`src/rtl/awg_ascii_pkg.sv`:
```
// awg_ascii_pkg: ASCII constants and FSM state encoding shared by the command parser and reporter
package awg_ascii_pkg;
   localparam logic [7:0] CHAR_F  = 8'h66;
   localparam logic [7:0] CHAR_0  = 8'h30;
   localparam logic [7:0] CHAR_Q  = 8'h3F;
   localparam logic [7:0] CHAR_CR = 8'h0D;
   localparam logic [7:0] CHAR_LF = 8'h0A;
   typedef enum logic [2:0] {
      ST_IDLE, ST_LOAD, ST_SEND, ST_WAIT_ACK, ST_WAIT_DONE, ST_FINISH
   } cmd_state_t;
endpackage

```
`src/rtl/state_report_tx_if.sv`:
```
// state_report_tx_if: byte-wide UART transmit handshake (start strobe, data, busy)
interface state_report_tx_if;
   logic [7:0] tx_data;
   logic       tx_start;
   logic       tx_busy;
   modport master (output tx_data, output tx_start, input tx_busy);
   modport slave (input tx_data, input tx_start, output tx_busy);
endinterface

```
`src/rtl/digit_to_ascii.sv`:
```
// digit_to_ascii: maps 1..9 to its ASCII digit and anything else to '?'
module digit_to_ascii
   import awg_ascii_pkg::*;
(
   input  logic [7:0] value,
   output logic [7:0] ascii
);
   // out-of-range values (including 0) are reported as '?' so the host sees them as invalid
   always_comb ascii = (value >= 8'd1 && value <= 8'd9) ? CHAR_0 + value : CHAR_Q;
endmodule

```
`src/rtl/state_report_tx.sv`:
```
// state_report_tx: snapshots waveform settings and sends them as an ASCII "f" + 4 digit report over UART
module state_report_tx
   import awg_ascii_pkg::*;
#(
   parameter bit EOL_EN      = 1'b1,
   parameter bit AUTO_REPORT = 1'b0,
   parameter int ACK_TIMEOUT = 16
) (
   input  logic                      clk,
   input  logic                      rst,
   input  logic                      report_req,
   input  logic [4:0]                state,
   input  logic [7:0]                state_freq,
   input  logic [7:0]                state_amp,
   input  logic [7:0]                state_phase,
   state_report_tx_if.master         tx,
   output logic                      busy,
   output logic                      done,
   output logic                      err
);
   localparam logic [2:0] LAST     = EOL_EN ? 3'd6 : 3'd4;
   localparam logic [7:0] ACK_LAST = 8'(ACK_TIMEOUT - 1);
   cmd_state_t fsm;
   logic [4:0] snap_state;
   logic [7:0] snap_freq, snap_amp, snap_phase;
   logic [7:0] asc_state, asc_freq, asc_amp, asc_phase, cur_byte;
   logic [2:0] idx;
   logic [7:0] cnt;
   logic       pending, start;

   digit_to_ascii u_state (.value({3'b000, snap_state}), .ascii(asc_state));
   digit_to_ascii u_freq  (.value(snap_freq),  .ascii(asc_freq));
   digit_to_ascii u_amp   (.value(snap_amp),   .ascii(asc_amp));
   digit_to_ascii u_phase (.value(snap_phase), .ascii(asc_phase));

   // frame byte selection from the snapshot and the start condition seen in IDLE
   always_comb begin
      cur_byte = idx == 3'd0 ? CHAR_F :
                 idx == 3'd1 ? asc_state :
                 idx == 3'd2 ? asc_freq :
                 idx == 3'd3 ? asc_amp :
                 idx == 3'd4 ? asc_phase :
                 idx == 3'd5 ? CHAR_CR : CHAR_LF;
      start = report_req | pending |
              (AUTO_REPORT & ({state, state_freq, state_amp, state_phase} !=
                              {snap_state, snap_freq, snap_amp, snap_phase}));
   end

   // report sequencer: load snapshot, then per byte start, wait for ack, wait for completion
   always_ff @(posedge clk) begin
      if (rst) begin
         fsm         <= ST_IDLE;
         tx.tx_data  <= 8'h00;
         tx.tx_start <= 1'b0;
         busy        <= 1'b0;
         done        <= 1'b0;
         err         <= 1'b0;
         pending     <= 1'b0;
         snap_state  <= 5'd3;
         snap_freq   <= 8'd1;
         snap_amp    <= 8'd1;
         snap_phase  <= 8'd1;
         idx         <= 3'd0;
         cnt         <= 8'd0;
      end else begin
         tx.tx_start <= 1'b0;
         done        <= 1'b0;
         if (fsm != ST_IDLE) pending <= pending | report_req;
         case (fsm)
            ST_IDLE: if (start) begin
               fsm     <= ST_LOAD;
               pending <= 1'b0;
               err     <= 1'b0;
               busy    <= 1'b1;
            end
            ST_LOAD: begin
               snap_state <= state;
               snap_freq  <= state_freq;
               snap_amp   <= state_amp;
               snap_phase <= state_phase;
               idx        <= 3'd0;
               fsm        <= ST_SEND;
            end
            ST_SEND: if (!tx.tx_busy) begin
               tx.tx_data  <= cur_byte;
               tx.tx_start <= 1'b1;
               cnt         <= 8'd0;
               fsm         <= ST_WAIT_ACK;
            end
            ST_WAIT_ACK: if (tx.tx_busy) fsm <= ST_WAIT_DONE;
               else if (cnt == ACK_LAST) begin
                  err  <= 1'b1;
                  busy <= 1'b0;
                  fsm  <= ST_IDLE;
               end else cnt <= cnt + 8'd1;
            ST_WAIT_DONE: if (!tx.tx_busy) begin
               if (idx == LAST) begin
                  fsm  <= ST_FINISH;
                  done <= 1'b1;
                  busy <= 1'b0;
               end else begin
                  idx <= idx + 3'd1;
                  fsm <= ST_SEND;
               end
            end
            ST_FINISH: fsm <= ST_IDLE;
            default:   fsm <= ST_IDLE;
         endcase
      end
   end
endmodule

```
`src/flat_wrapper.sv`:
```
// flat-port wrapper written by rule: the top's interface ports become plain ports
module state_report_tx_flat import awg_ascii_pkg::*;
#(
   parameter bit EOL_EN      = 1'b1,
   parameter bit AUTO_REPORT = 1'b0,
   parameter int ACK_TIMEOUT = 16
)
  (clk, rst, report_req, state, state_freq, state_amp, state_phase, busy, done, err, tx_tx_data, tx_tx_start, tx_tx_busy);
  state_report_tx_if tx_i ();
  input  logic clk;
  input  logic rst;
  input  logic report_req;
  input  logic [4:0] state;
  input  logic [7:0] state_freq;
  input  logic [7:0] state_amp;
  input  logic [7:0] state_phase;
  output logic busy;
  output logic done;
  output logic err;
  output wire logic [$bits(tx_i.tx_data)-1:0] tx_tx_data;
  output wire logic [$bits(tx_i.tx_start)-1:0] tx_tx_start;
  input wire logic [$bits(tx_i.tx_busy)-1:0] tx_tx_busy;
  assign tx_tx_data = tx_i.tx_data;
  assign tx_tx_start = tx_i.tx_start;
  assign tx_i.tx_busy = tx_tx_busy;
  state_report_tx #(.EOL_EN(EOL_EN), .AUTO_REPORT(AUTO_REPORT), .ACK_TIMEOUT(ACK_TIMEOUT)) u_core (.clk(clk), .rst(rst), .report_req(report_req), .state(state), .state_freq(state_freq), .state_amp(state_amp), .state_phase(state_phase), .tx(tx_i), .busy(busy), .done(done), .err(err));
endmodule
```
`config.mk`:
```
export PLATFORM = ihp-sg13g2
export DESIGN_NAME = state_report_tx_flat
export DESIGN_NICKNAME = d
export VERILOG_FILES = /design/src/rtl/awg_ascii_pkg.sv /design/src/rtl/state_report_tx_if.sv /design/src/rtl/digit_to_ascii.sv /design/src/rtl/state_report_tx.sv /design/src/flat_wrapper.sv
export SDC_FILE = /design/constraint.sdc
export NUM_CORES = 1
export LEC_CHECK = 0
export BUFFER_PORTS_ARGS = -buffer_cell sg13g2_buf_4
export CORE_AREA = 22 22 122 125
export DETAILED_ROUTE_END_ITERATION = 10
export DIE_AREA = 0 0 144 147
export PLACE_DENSITY = 0.82
export SYNTH_ARGS = -nofsm -noshare
export SYNTH_HDL_FRONTEND = slang
export SYNTH_SLANG_ARGS = --single-unit
```
`constraint.sdc`:
```
create_clock -name clk -period 1.45 [get_ports clk]
set_clock_uncertainty 0.2 [all_clocks]
set_input_delay 0.145 -clock clk [delete_from_list [all_inputs] [get_ports clk]]
set_output_delay 0.145 -clock clk [all_outputs]
set_load 0.1 [all_outputs]
```
==> metrics.csv, run 1 <==
stage,metric,value,unit
cells_and_area,final_common_cell,sg13g2_nand2_1,
global_route,metal2_usage,19.0,%
clocking,cts_sinks,55,
global_route,global_route.overflow_total,0,
cells_and_area,antenna-diode-count,0,
synthesis,synth.ff_latch_count,55,
floorplan,core-area,10200,sq um
drt,detail_route.drc_violations,0,
sta,finalMaxSlewViolations,0,
cells_and_area,finish.net_count,534,
drt,drt_pre_antenna_iters,4,
clocking,ctsLongestPathBuffers,2,
global_route,metal4_usage,0.355,%
synthesis,synthesis.area_per_instance,15.4,sq um
run,cap_violations,0,
global_route,grt_first_pass_wirelength,16.7,mm
place,placed_area,6460,sq um
sta,timing.final.hold_violations,0,
floorplan,die_y,147,um
synthesis,synth_area,5330,sq um
drt,average_vias_per_placed_instance,5.45,
worst_setup_path,crit_arrival,1.23,ns
floorplan,starting_density_of_the_core,52.3,%
drt,drt-total-wl,10.2,mm
run_status,outcome,"complete, no violations",
worst_setup_path,critical_path.slowest_cell,sg13g2_dfrbpq_1,
worst_setup_path,path_max_fanout,8,
floorplan,nWellTaps,0,
clocking,cts_buffers,9,
sta,period_share,91.5,%
drt,via_count,2724,
worst_setup_path,cp-start-kind,register,
floorplan,top_level_ports,45,
clocking,h-tree-depth,3,
clocking,clock-root-buffer,sg13g2_buf_4,
synthesis,synth_warnings,1,
clocking,post-cts-setup-buffer-count,0,
power,power.ir.vdd_worst,7.56,mV
sta,finalSetupTns,0,ns
power,power.density,499,nW/um^2
sta,relSlewSlack,92.1,%
cells_and_area,fillers,506,
worst_setup_path,critical_path.most_common_cell,sg13g2_buf_1,
cells_and_area,layout-drive-gt1-share,12.2,%
sta,crit_path_time_final,1.33,ns
worst_setup_path,crit_path_cell_trace,"buf_1, nand2b_1, nor2_1, buf_8, buf_1, nand2_1, a21oi_1",
global_route,globalRoute.busiestLayer,Metal2,
synthesis,synth_cells,345,
worst_setup_path,path_delay_family,buffers and inverters,
global_route,grt.total_usage,6.90,%
place,place.detailed.hpwl,7.71,mm
worst_setup_path,worst_path_required_time,1.36,ns
power,power.total,3560,uW
drt,routedWlPerCell,20.5,um
sta,max_clock_freq,0.753,GHz
drt,final_antenna_net_count,0,
sta,finalSetupViolCount,0,
worst_setup_path,crit_buf_inv,3,
power,total_leakage_power,0.231,uW
clocking,clk-insertion-delay-late,0.23,ns
worst_setup_path,slowest_delay,0.24,ns
floorplan,floorplan.die.width,144,um
place,gp_routability_congestion,0.510,
cells_and_area,post-route-cell-area,7130,sq um
synthesis,ys_types,33,
cells_and_area,flow.area_growth_from_synthesis,33.8,%
synthesis,synth_seq_area_share,50.6,%
drt,detail_route.iter0.violations,197,
floorplan,core.rowCount,27,
global_route,antenna_found_initial,0,
clocking,clock_tree_from_tritoncts,done,
cells_and_area,layout_common_cells,"73 x sg13g2_nand2_1, 55 x sg13g2_dfrbpq_1, 55 x sg13g2_tiehi, 52 x sg13g2_buf_4, 48 x sg13g2_a21oi_1",
worst_hold_path,hold_start,tx_tx_busy,
global_route,grt_max_degree,9,
global_route,grtUsagemetal3,9.59,%
worst_hold_path,worst_hold_path_type,in2reg,
global_route,vias_in_the_first_global_route,2762,
sta,setup_repair_after_global_routing_missed_its_margin,no,
sta,worstMarginPinSlew,0.198,ns
worst_setup_path,critical_path_start_end_classification,reg2reg,
sta,pins_over_their_fanout_limit,0,
worst_setup_path,critPathLaunch,u_core.fsm[1],
worst_setup_path,r2r-start,u_core.fsm[1],
floorplan,die_area,21200,sq um
worst_setup_path,worst_setup_path_end_kind,register,
clocking,clk_transition_reported_paths,0.05,ns
place,io_buffers,43,
cells in the mapped netlist:
| cell | n | area share [%] |
|---|---|---|
| sg13g2_a21o_1 | 4 | 0.95 |
| sg13g2_a21oi_1 | 48 | 8.2 |
| sg13g2_a221oi_1 | 3 | 0.82 |
| sg13g2_a22oi_1 | 2 | 0.41 |
| sg13g2_and2_1 | 5 | 0.85 |
| sg13g2_and4_1 | 1 | 0.27 |
| sg13g2_buf_1 | 11 | 1.5 |
| sg13g2_buf_2 | 3 | 0.51 |
| sg13g2_buf_4 | 1 | 0.27 |
| sg13g2_dfrbpq_1 | 55 | 51 |
| sg13g2_inv_1 | 7 | 0.72 |
| sg13g2_mux2_1 | 2 | 0.68 |
| sg13g2_nand2_1 | 73 | 9.9 |
| sg13g2_nand2b_1 | 10 | 1.7 |
| sg13g2_nand2b_2 | 2 | 0.54 |
| sg13g2_nand3_1 | 9 | 1.5 |
| sg13g2_nand3b_1 | 2 | 0.48 |
| sg13g2_nand4_1 | 5 | 1.0 |
| sg13g2_nor2_1 | 31 | 4.2 |
| sg13g2_nor2_2 | 1 | 0.20 |
| sg13g2_nor2b_1 | 4 | 0.68 |
| sg13g2_nor3_1 | 21 | 3.6 |
| sg13g2_nor3_2 | 1 | 0.31 |
| sg13g2_nor4_1 | 9 | 1.8 |
| sg13g2_nor4_2 | 2 | 0.82 |
| sg13g2_o21ai_1 | 11 | 1.9 |
| sg13g2_or2_1 | 1 | 0.17 |
| sg13g2_or3_1 | 3 | 0.72 |
| sg13g2_or4_1 | 5 | 1.4 |
| sg13g2_tiehi | 1 | 0.14 |
| sg13g2_tielo | 1 | 0.14 |
| sg13g2_xnor2_1 | 7 | 1.9 |
| sg13g2_xor2_1 | 4 | 1.1 |
kinds of logic (layout without fill, tap and decap cells):
kind of cell	Yosys count	after routing	synth area share (%)
buffers and inverters	22	123	3.00
multiplexers	2	2	0.681
other	2	56	0.272
AND/OR/NAND/NOR	185	185	30.2
XOR/XNOR	11	11	3.00
flip-flops	55	55	50.6
AO/OA/AOI/OAI	68	68	12.2
final cells by class:
type	instances	area (sq um)	share of cell area (%)
tie cells	56	406	5.70
multi-input cells	266	2460	34.6
repair buffers	106	1390	19.5
clock inverters	1	5.44	0.0764
flip-flops and latches	55	2690	37.8
clock buffers	9	131	1.83
inverters	7	38.1	0.534
flip-flops by register name, summed over array words and instances (netlist names):
name,flops
u_core.snap_state,5
u_core.tx.tx_start,1
u_core.snap_freq,8
u_core.busy,1
u_core.snap_amp,8
u_core.cnt,8
u_core.idx,3
u_core.pending,1
u_core.fsm,3
u_core.snap_phase,8
u_core.tx.tx_data,7
u_core.err,1
u_core.done,1
metrics by stage:
step | worst slack [ns] | hold WS (ns) | cells | utilization [%]
detailed placement | 0.117 | 0.0814 | 458 | 63.4
global placement | 0.162 | 0.0866 | 458 | 63.4
floorplan | 0.263 | 0.00573 | 399 | -
finish | 0.123 | 0.0438 | 500 | 70.0
CTS | 0.112 | 0.0203 | 500 | 69.9
global route | 0.00741 | 0.0218 | 500 | 70.0
report_power, final:
part	internal, uW	total [uW]	switching, uW
Sequential	2230	2320	97.0
Combinational	315	704	389
Clock	231	532	301
Total	2770	3560	787
repair_timing:
item,CTS,global route
gates resized for setup,0,1
hold buffers,32,0
endpoints found under the hold margin,38,0
setup endpoints to repair,0,1
worst register-to-register path, stage delays in order (launching register included):
cell and delay [ns]:
sg13g2_dfrbpq_1 0.24, sg13g2_buf_1 0.11, sg13g2_nand2b_1 0.10, sg13g2_nor2_1 0.13, sg13g2_buf_8 0.12, sg13g2_buf_1 0.14, sg13g2_nand2_1 0.10, sg13g2_a21oi_1 0.07
worst paths after layout:
path,to,slack (ns),depth (start not counted)
worst min register to register,u_core.err,0.09,2
worst min-delay path,u_core.idx[1],0.04,4
worst max-delay path,u_core.snap_phase[1],0.12,7
worst max register to register,u_core.snap_phase[1],0.12,7
metal layers:
metal / wire [um] / vias up
Metal2: 5510 / 1156
Metal1: - / 1488
Metal4: 553 / 2
Metal5: 47 / -
Metal3: 4130 / 78
Power figures use the tool's default switching activity.
==> run 2, diff against run 1 <==
Settings changed: CAP_MARGIN set to 40, REMOVE_ABC_BUFFERS set to 1.
==> metrics.csv, run 2 (synthesized netlist as in run 1, its figures left out) <==
stage,metric,value,unit,change
run_status,outcome,"complete, no violations",,
drt,drt_pre_antenna_iters,4,,unchanged
worst_setup_path,slowest_delay,0.36,ns,+0.12 ns
place,placed_area,6430,sq um,-0.51%
drt,routedWlPerCell,20.2,um,-1.5%
worst_setup_path,cp-start-kind,primary input,,
place,gp_routability_congestion,0.509,,-0.24%
power,share_comb_of_total_power,19.5,%,-0.3 points
cells_and_area,finish.net_count,530,,-0.75%
global_route,globalRoute.busiestLayer,Metal2,,
clocking,cts_buffers,9,,unchanged
power,share_of_power_burned_in_registers,65.4,%,about the same
floorplan,starting_density_of_the_core,52.3,%,unchanged
global_route,grt_max_degree,9,,unchanged
sta,relSlewSlack,90.5,%,-1.6 points
worst_setup_path,worst_path_required_time,1.37,ns,about the same
global_route,metal4_usage,0,%,-0.36 points
cells_and_area,finalCoreUtilization,69.7,%,-0.21 points
sta,max_clock_freq,0.758,GHz,+0.56%
floorplan,floorplan.die.width,144,um,unchanged
global_route,metal2_usage,18.5,%,-0.51 points
cells_and_area,flow.area_growth_from_synthesis,33.4,%,
global_route,vias_in_the_first_global_route,2763,,+0.036%
worst_setup_path,path_delay_family,simple AND/OR/NAND/NOR gates,,
sta,setup_repair_after_global_routing_missed_its_margin,no,,
global_route,grt_first_pass_wirelength,16.5,mm,-1.3%
sta,crit_path_time_final,1.32,ns,-0.00739 ns
drt,detail_route.drc_violations,0,,unchanged
sta,period_share,91.0,%,-0.51 points
floorplan,nWellTaps,0,,unchanged
worst_setup_path,crit_buf_inv,2,,-1
worst_setup_path,worst_setup_path_end_kind,register,,
worst_setup_path,critical_path.slowest_cell,sg13g2_dlygate4sd3_1,,
floorplan,die_y,147,um,unchanged
place,io_buffers,43,,unchanged
global_route,antenna_found_initial,0,,unchanged
global_route,grt.total_usage,6.76,%,-0.14 points
place,pre_cts_ws,0.110,ns,-0.00614 ns
power,share_clk_of_total_power,15.1,%,about the same
power,switching_power,783,uW,-0.45%
cells_and_area,post-route-cell-area,7110,sq um,-0.31%
global_route,global_route.overflow_total,0,,unchanged
clocking,clk-insertion-delay-late,0.24,ns,about the same
power,total_leakage_power,0.236,uW,+2.1%
sta,finalSetupViolCount,0,,unchanged
drt,drt-total-wl,10.0,mm,-2.3%
clocking,clock_tree_from_tritoncts,done,,
place,place.detailed.hpwl,7.76,mm,+0.53%
clocking,cts_sinks,55,,unchanged
sta,pins_over_their_fanout_limit,0,,unchanged
clocking,clk_transition_reported_paths,0.05,ns,about the same
power,intPower,2770,uW,-0.25%
place,post-place-cells,453,,-1.1%
cells_and_area,fillers,483,,-4.5%
worst_setup_path,crit_path_cell_trace,"dlygate4sd3_1, buf_4, or3_1, a221oi_1, nor2_1, nor4_1, nor2_1",,
floorplan,core-area,10200,sq um,unchanged
sta,whs,0.0681,ns,+0.0243 ns
worst_setup_path,critical_path.most_common_cell,sg13g2_nor2_1,,
sta,finalMaxSlewViolations,0,,unchanged
worst_setup_path,regToRegSetupSlack,0.13,ns,about the same
power,power.ir.vdd_worst,4.34,mV,-43%
sta,timing.final.hold_violations,0,,unchanged
worst_setup_path,path_max_fanout,3,,-5
global_route,grtUsagemetal3,9.75,%,+0.16 points
drt,via_count,2745,,+0.77%
floorplan,die_area,21200,sq um,unchanged
floorplan,core.rowCount,27,,unchanged
cells_and_area,layout_common_cells,"73 x sg13g2_nand2_1, 55 x sg13g2_dfrbpq_1, 55 x sg13g2_tiehi, 51 x sg13g2_buf_4, 48 x sg13g2_a21oi_1",,
drt,average_vias_per_placed_instance,5.53,,+1.6%
sta,worstMarginPinSlew,0.239,ns,+0.0408 ns
sta,timing.final.ws_setup,0.130,ns,+0.00739 ns
drt,final_antenna_net_count,0,,unchanged
clocking,clock-root-buffer,sg13g2_buf_4,,
cells_and_area,antenna-diode-count,0,,unchanged
clocking,ctsLongestPathBuffers,2,,unchanged
cells_and_area,layout-drive-gt1-share,12.7,%,+0.50 points
cells_and_area,layout.cells.non_filler,496,,-0.80%
floorplan,top_level_ports,45,,unchanged
power,power.density,499,nW/um^2,about the same
worst_setup_path,crit_arrival,1.24,ns,about the same
clocking,h-tree-depth,3,,unchanged
run,cap_violations,0,,unchanged
drt,detail_route.iter0.violations,186,,-5.6%
cells_and_area,final_common_cell,sg13g2_nand2_1,,
power,netSwitchingFraction,22.1,%,-0.036 points
worst_setup_path,critical_path_start_end_classification,in2reg,,
worst_hold_path,worst_hold_path_type,in2reg,,
[run 2: final cells by class]
cell class | count | area [sq um] | share of cell area (%)
Tie cell | 56 | 406 | 5.72
Sequential cell | 55 | 2690 | 37.9
Multi-Input combinational cell | 266 | 2460 | 34.6
Clock buffer | 9 | 131 | 1.84
Timing Repair Buffer | 102 | 1370 | 19.3
Inverter | 7 | 38.1 | 0.536
Clock inverter | 1 | 5.44 | 0.0766
[run 2: per-layer routing]
layer / wire, um / up-vias / share of wire [%]
Metal1: - / 1484 / -
Metal2: 5490 / 1191 / 55
Metal3: 4150 / 70 / 41
Metal4: 367 / 0 / 3.7
Metal5: 0 / - / 0
[run 2: repair_timing]
| action | in CTS | in global routing |
|---|---|---|
| setup buffers | 0 | 1 |
| endpoints found under the hold margin | 37 | 0 |
| hold buffers | 32 | 0 |
| endpoints found under the setup margin | 0 | 18 |
| resized for setup | 0 | 3 |
[run 2: path summary, 6_finish.rpt]
check,startpoint,end,cells after the start
max,report_req,u_core.fsm[1],7
min,tx_tx_busy,u_core.done,3
max reg2reg,u_core.fsm[1],u_core.snap_phase[2],6
min reg2reg,u_core.tx.tx_data[5],u_core.tx.tx_data[5],2
[run 2: metrics by stage]
step	setup TNS [ns]	power, uW
3_5_place_dp	0	2980
5_1_grt	0	3700
4_1_cts	0	3560
2_1_floorplan	-0.511	2740
3_3_place_gp	0	2960
6_report	0	3550
[run 2: power by group through the flow]
stage | Sequential (uW) | Clock (uW) | Combinational [uW]
floorplan | 2400 | 0 | 346
finish | 2320 | 536 | 693
detailed placement | 2350 | 0 | 631
global route | 2330 | 604 | 767
global placement | 2340 | 0 | 618
CTS | 2320 | 556 | 687
[run 2: worst register-to-register path: stages (launching register included)]
cell	delay, ns
sg13g2_dfrbpq_1	0.25
sg13g2_nand2b_1	0.12
sg13g2_nor2_1	0.11
sg13g2_buf_2	0.16
sg13g2_buf_1	0.17
sg13g2_nand2_1	0.11
sg13g2_a21oi_1	0.08
==> run 3, diff against run 2 <==
Settings changed: ABC_AREA set to 1, PLACE_DENSITY 0.82 to 0.83.
==> metrics.csv, run 3 <==
stage,metric,value,unit,change
clocking,cts_sinks,55,,unchanged
clocking,clock_tree_from_tritoncts,done,,
worst_setup_path,worst_path_required_time,1.37,ns,about the same
power,intPower,3350,uW,+21%
sta,crit_path_time_final,1.37,ns,+0.0507 ns
power,netSwitchingFraction,29.7,%,+7.6 points
drt,drt-total-wl,10.0,mm,+0.38%
power,share_of_power_burned_in_registers,57.4,%,-8.0 points
synthesis,synth.ff_latch_count,55,,unchanged
drt,drt_pre_antenna_iters,4,,unchanged
run,cap_violations,0,,unchanged
synthesis,synthesis.area_per_instance,14.0,sq um,-9.3%
place,place.detailed.hpwl,7.67,mm,-1.1%
power,total_leakage_power,0.237,uW,+0.49%
sta,finalSetupTns,0,ns,unchanged
worst_setup_path,regToRegSetupSlack,0.09,ns,-0.04 ns
worst_setup_path,critical_path_start_end_classification,in2reg,,
synthesis,synth_seq_area_share,50.3,%,-0.33 points
sta,max_clock_freq,0.730,GHz,-3.7%
floorplan,top_level_ports,45,,unchanged
global_route,grt_max_degree,9,,unchanged
power,share_clk_of_total_power,11.5,%,-3.6 points
power,power.density,674,nW/um^2,+35%
power,switching_power,1420,uW,+81%
power,power.ir.vdd_worst,7.23,mV,+66%
global_route,vias_in_the_first_global_route,2749,,-0.51%
worst_setup_path,worst_setup_path_end_kind,register,,
floorplan,starting_density_of_the_core,52.6,%,+0.34 points
sta,finalMaxSlewViolations,0,,unchanged
run_status,outcome,"complete, no violations",,
clocking,post-cts-setup-buffer-count,0,,unchanged
global_route,grt_first_pass_wirelength,16.5,mm,about the same
power,share_comb_of_total_power,31.1,%,+12 points
worst_setup_path,cp-start-kind,primary input,,
synthesis,synth_top_area_share,50.3,%,-0.33 points
synthesis,yosys.cell_count.top_type,sg13g2_nand2_1,,
place,io_buffers,43,,unchanged
drt,final_antenna_net_count,0,,unchanged
drt,detail_route.iter0.violations,143,,-23%
cells_and_area,layout-drive-gt1-share,13.6,%,+0.93 points
sta,timing.final.hold_violations,0,,unchanged
floorplan,nWellTaps,0,,unchanged
sta,pins_over_their_fanout_limit,0,,unchanged
synthesis,synth_cells,383,,+11%
drt,routedWlPerCell,19.0,um,-5.7%
cells_and_area,finish.net_count,562,,+6.0%
synthesis,synth_warnings,1,,unchanged
drt,detailroute.wirelength.metal4,586,um,+60%
sta,timing.final.ws_setup,0.0795,ns,-0.0507 ns
clocking,clock-root-buffer,sg13g2_buf_4,,
sta,setup_repair_after_global_routing_missed_its_margin,no,,
place,pre_cts_ws,0.142,ns,+0.0317 ns
clocking,clk-insertion-delay-late,0.24,ns,about the same
drt,wl_metal2,5.55,mm,+1.0%
sta,relSlewSlack,91.8,%,+1.3 points
synthesis,synth_area,5360,sq um,+0.65%
sta,worstMarginPinSlew,0.207,ns,-0.0324 ns
drt,detail_route.drc_violations,0,,unchanged
place,gp_routability_congestion,0.504,,-1.0%
clocking,h-tree-depth,3,,unchanged
drt,via_count,2759,,+0.51%
synthesis,synth_commonest_cells,"60 x sg13g2_nand2_1, 55 x sg13g2_dfrbpq_1, 50 x sg13g2_inv_1",,
synthesis,synthTopCellsByArea,"sg13g2_dfrbpq_1 50%, sg13g2_nand2_1 8.1%, sg13g2_a21oi_1 7.8%",,
drt,average_vias_per_placed_instance,5.23,,-5.6%
worst_hold_path,worst_hold_path_type,reg2reg,,
synthesis,ys.flop_type,sg13g2_dfrbpq_1,,
worst_setup_path,crit_arrival,1.30,ns,+0.06 ns
sta,period_share,94.5,%,+3.5 points
cells_and_area,layout_common_cells,"60 x sg13g2_nand2_1, 55 x sg13g2_dfrbpq_1, 55 x sg13g2_tiehi, 54 x sg13g2_buf_4, 51 x sg13g2_inv_1",,
cells_and_area,finalCoreUtilization,69.4,%,-0.30 points
global_route,global_route.overflow_total,0,,unchanged
sta,finalSetupViolCount,0,,unchanged
clocking,ctsLongestPathBuffers,2,,unchanged
floorplan,die_y,147,um,unchanged
floorplan,core.rowCount,27,,unchanged
cells_and_area,antenna-diode-count,0,,unchanged
global_route,grt.total_usage,6.76,%,about the same
synthesis,synth_top_area_cell,sg13g2_dfrbpq_1,,
floorplan,die_area,21200,sq um,unchanged
cells_and_area,final_common_cell,sg13g2_nand2_1,,
clocking,cts_buffers,9,,unchanged
global_route,antenna_found_initial,0,,unchanged
worst_setup_path,path_max_fanout,7,,+4
drt,metal3RoutedLength,3.91,mm,-5.7%
floorplan,floorplan.die.width,144,um,unchanged
floorplan,core-area,10200,sq um,unchanged
cells_and_area,flow.area_growth_from_synthesis,32.0,%,
synthesis,ys_types,28,,-15%
clocking,clk_transition_reported_paths,0.05,ns,about the same
==> run 3: cell types whose count changed in the layout (fill, tap and decap cells not counted), moves of 7 or more <==
cell	previous run	this run
sg13g2_inv_1	8	51
sg13g2_nand3_1	9	16
sg13g2_nor4_1	9	0
sg13g2_nor3_1	21	11
sg13g2_nand2_1	73	60
sg13g2_nor2_1	31	45
sg13g2_o21ai_1	11	38
==> run 3: worst paths after layout <==
path | from | endpoint | cells past startpoint
max | tx_tx_busy | u_core.tx.tx_data[3] | 11
max reg2reg | u_core.fsm[0] | u_core.snap_phase[5] | 7
min reg2reg | u_core.snap_amp[6] | u_core.snap_amp[6] | 2
min | u_core.snap_amp[6] | u_core.snap_amp[6] | 2
==> run 3: worst max-delay path, stage by stage <==
cell and delay (ns):
sg13g2_dlygate4sd3_1 0.36, sg13g2_buf_4 0.10, sg13g2_inv_2 0.07, sg13g2_nand3_1 0.09, sg13g2_buf_4 0.12, sg13g2_inv_4 0.04
sg13g2_nand2_1 0.06, sg13g2_nor2_1 0.06, sg13g2_nor2b_1 0.11, sg13g2_nand3_1 0.09, sg13g2_nand2_1 0.04
==> run 3: per-layer routing <==
| metal | global-route usage [%] | share of wire, % | vias to the layer above |
|---|---|---|---|
| Metal1 | - | - | 1519 |
| Metal2 | 18.5 | 55 | 1134 |
| Metal3 | 9.72 | 39 | 106 |
| Metal4 | 0 | 5.8 | 0 |
| Metal5 | 0 | 0 | - |
==> run 3: cell families after synthesis <==
logic type	Yosys count	share of synthesized area, %
other	2	0.271
and+or+nand+nor	170	26.0
AOI/OAI and AO/OA	88	15.2
xor gates and xnor gates	2	0.541
DFF	55	50.3
buffers and inverters	66	7.78
==> run 3: repair_timing <==
action	CTS	global route
hold buffers	32	0
setup endpoints to repair	0	2
resized for setup	0	2
hold endpoints to repair	36	0
==> run 3: final cells by class <==
class	count	area, sq um
Clock buffer	9	131
Clock inverter	1	5.44
Fill cell	503	3110
Inverter	52	290
Multi-Input combinational cell	260	2240
Sequential cell	55	2690
Tie cell	56	406
Timing Repair Buffer	95	1310
==> run 3: per-stage QoR <==
stage	instances	hold WS [ns]	total power, uW	cell area (sq um)
6_report	528	0.0957	4770	7080
5_1_grt	528	0.111	5050	7080
4_1_cts	528	0.0969	4790	7070
3_5_place_dp	486	0.0817	4190	6410
3_3_place_gp	486	0.0788	4120	6410
2_1_floorplan	423	-0.00228	3750	5630
==> run 3: power by group through the flow <==
stage	registers [uW]	clock network, uW	logic [uW]
after floorplan	2870	0	879
after global placement	2760	0	1360
after detailed placement	2770	0	1410
after CTS	2740	570	1480
after global routing	2760	622	1670
final	2740	548	1480
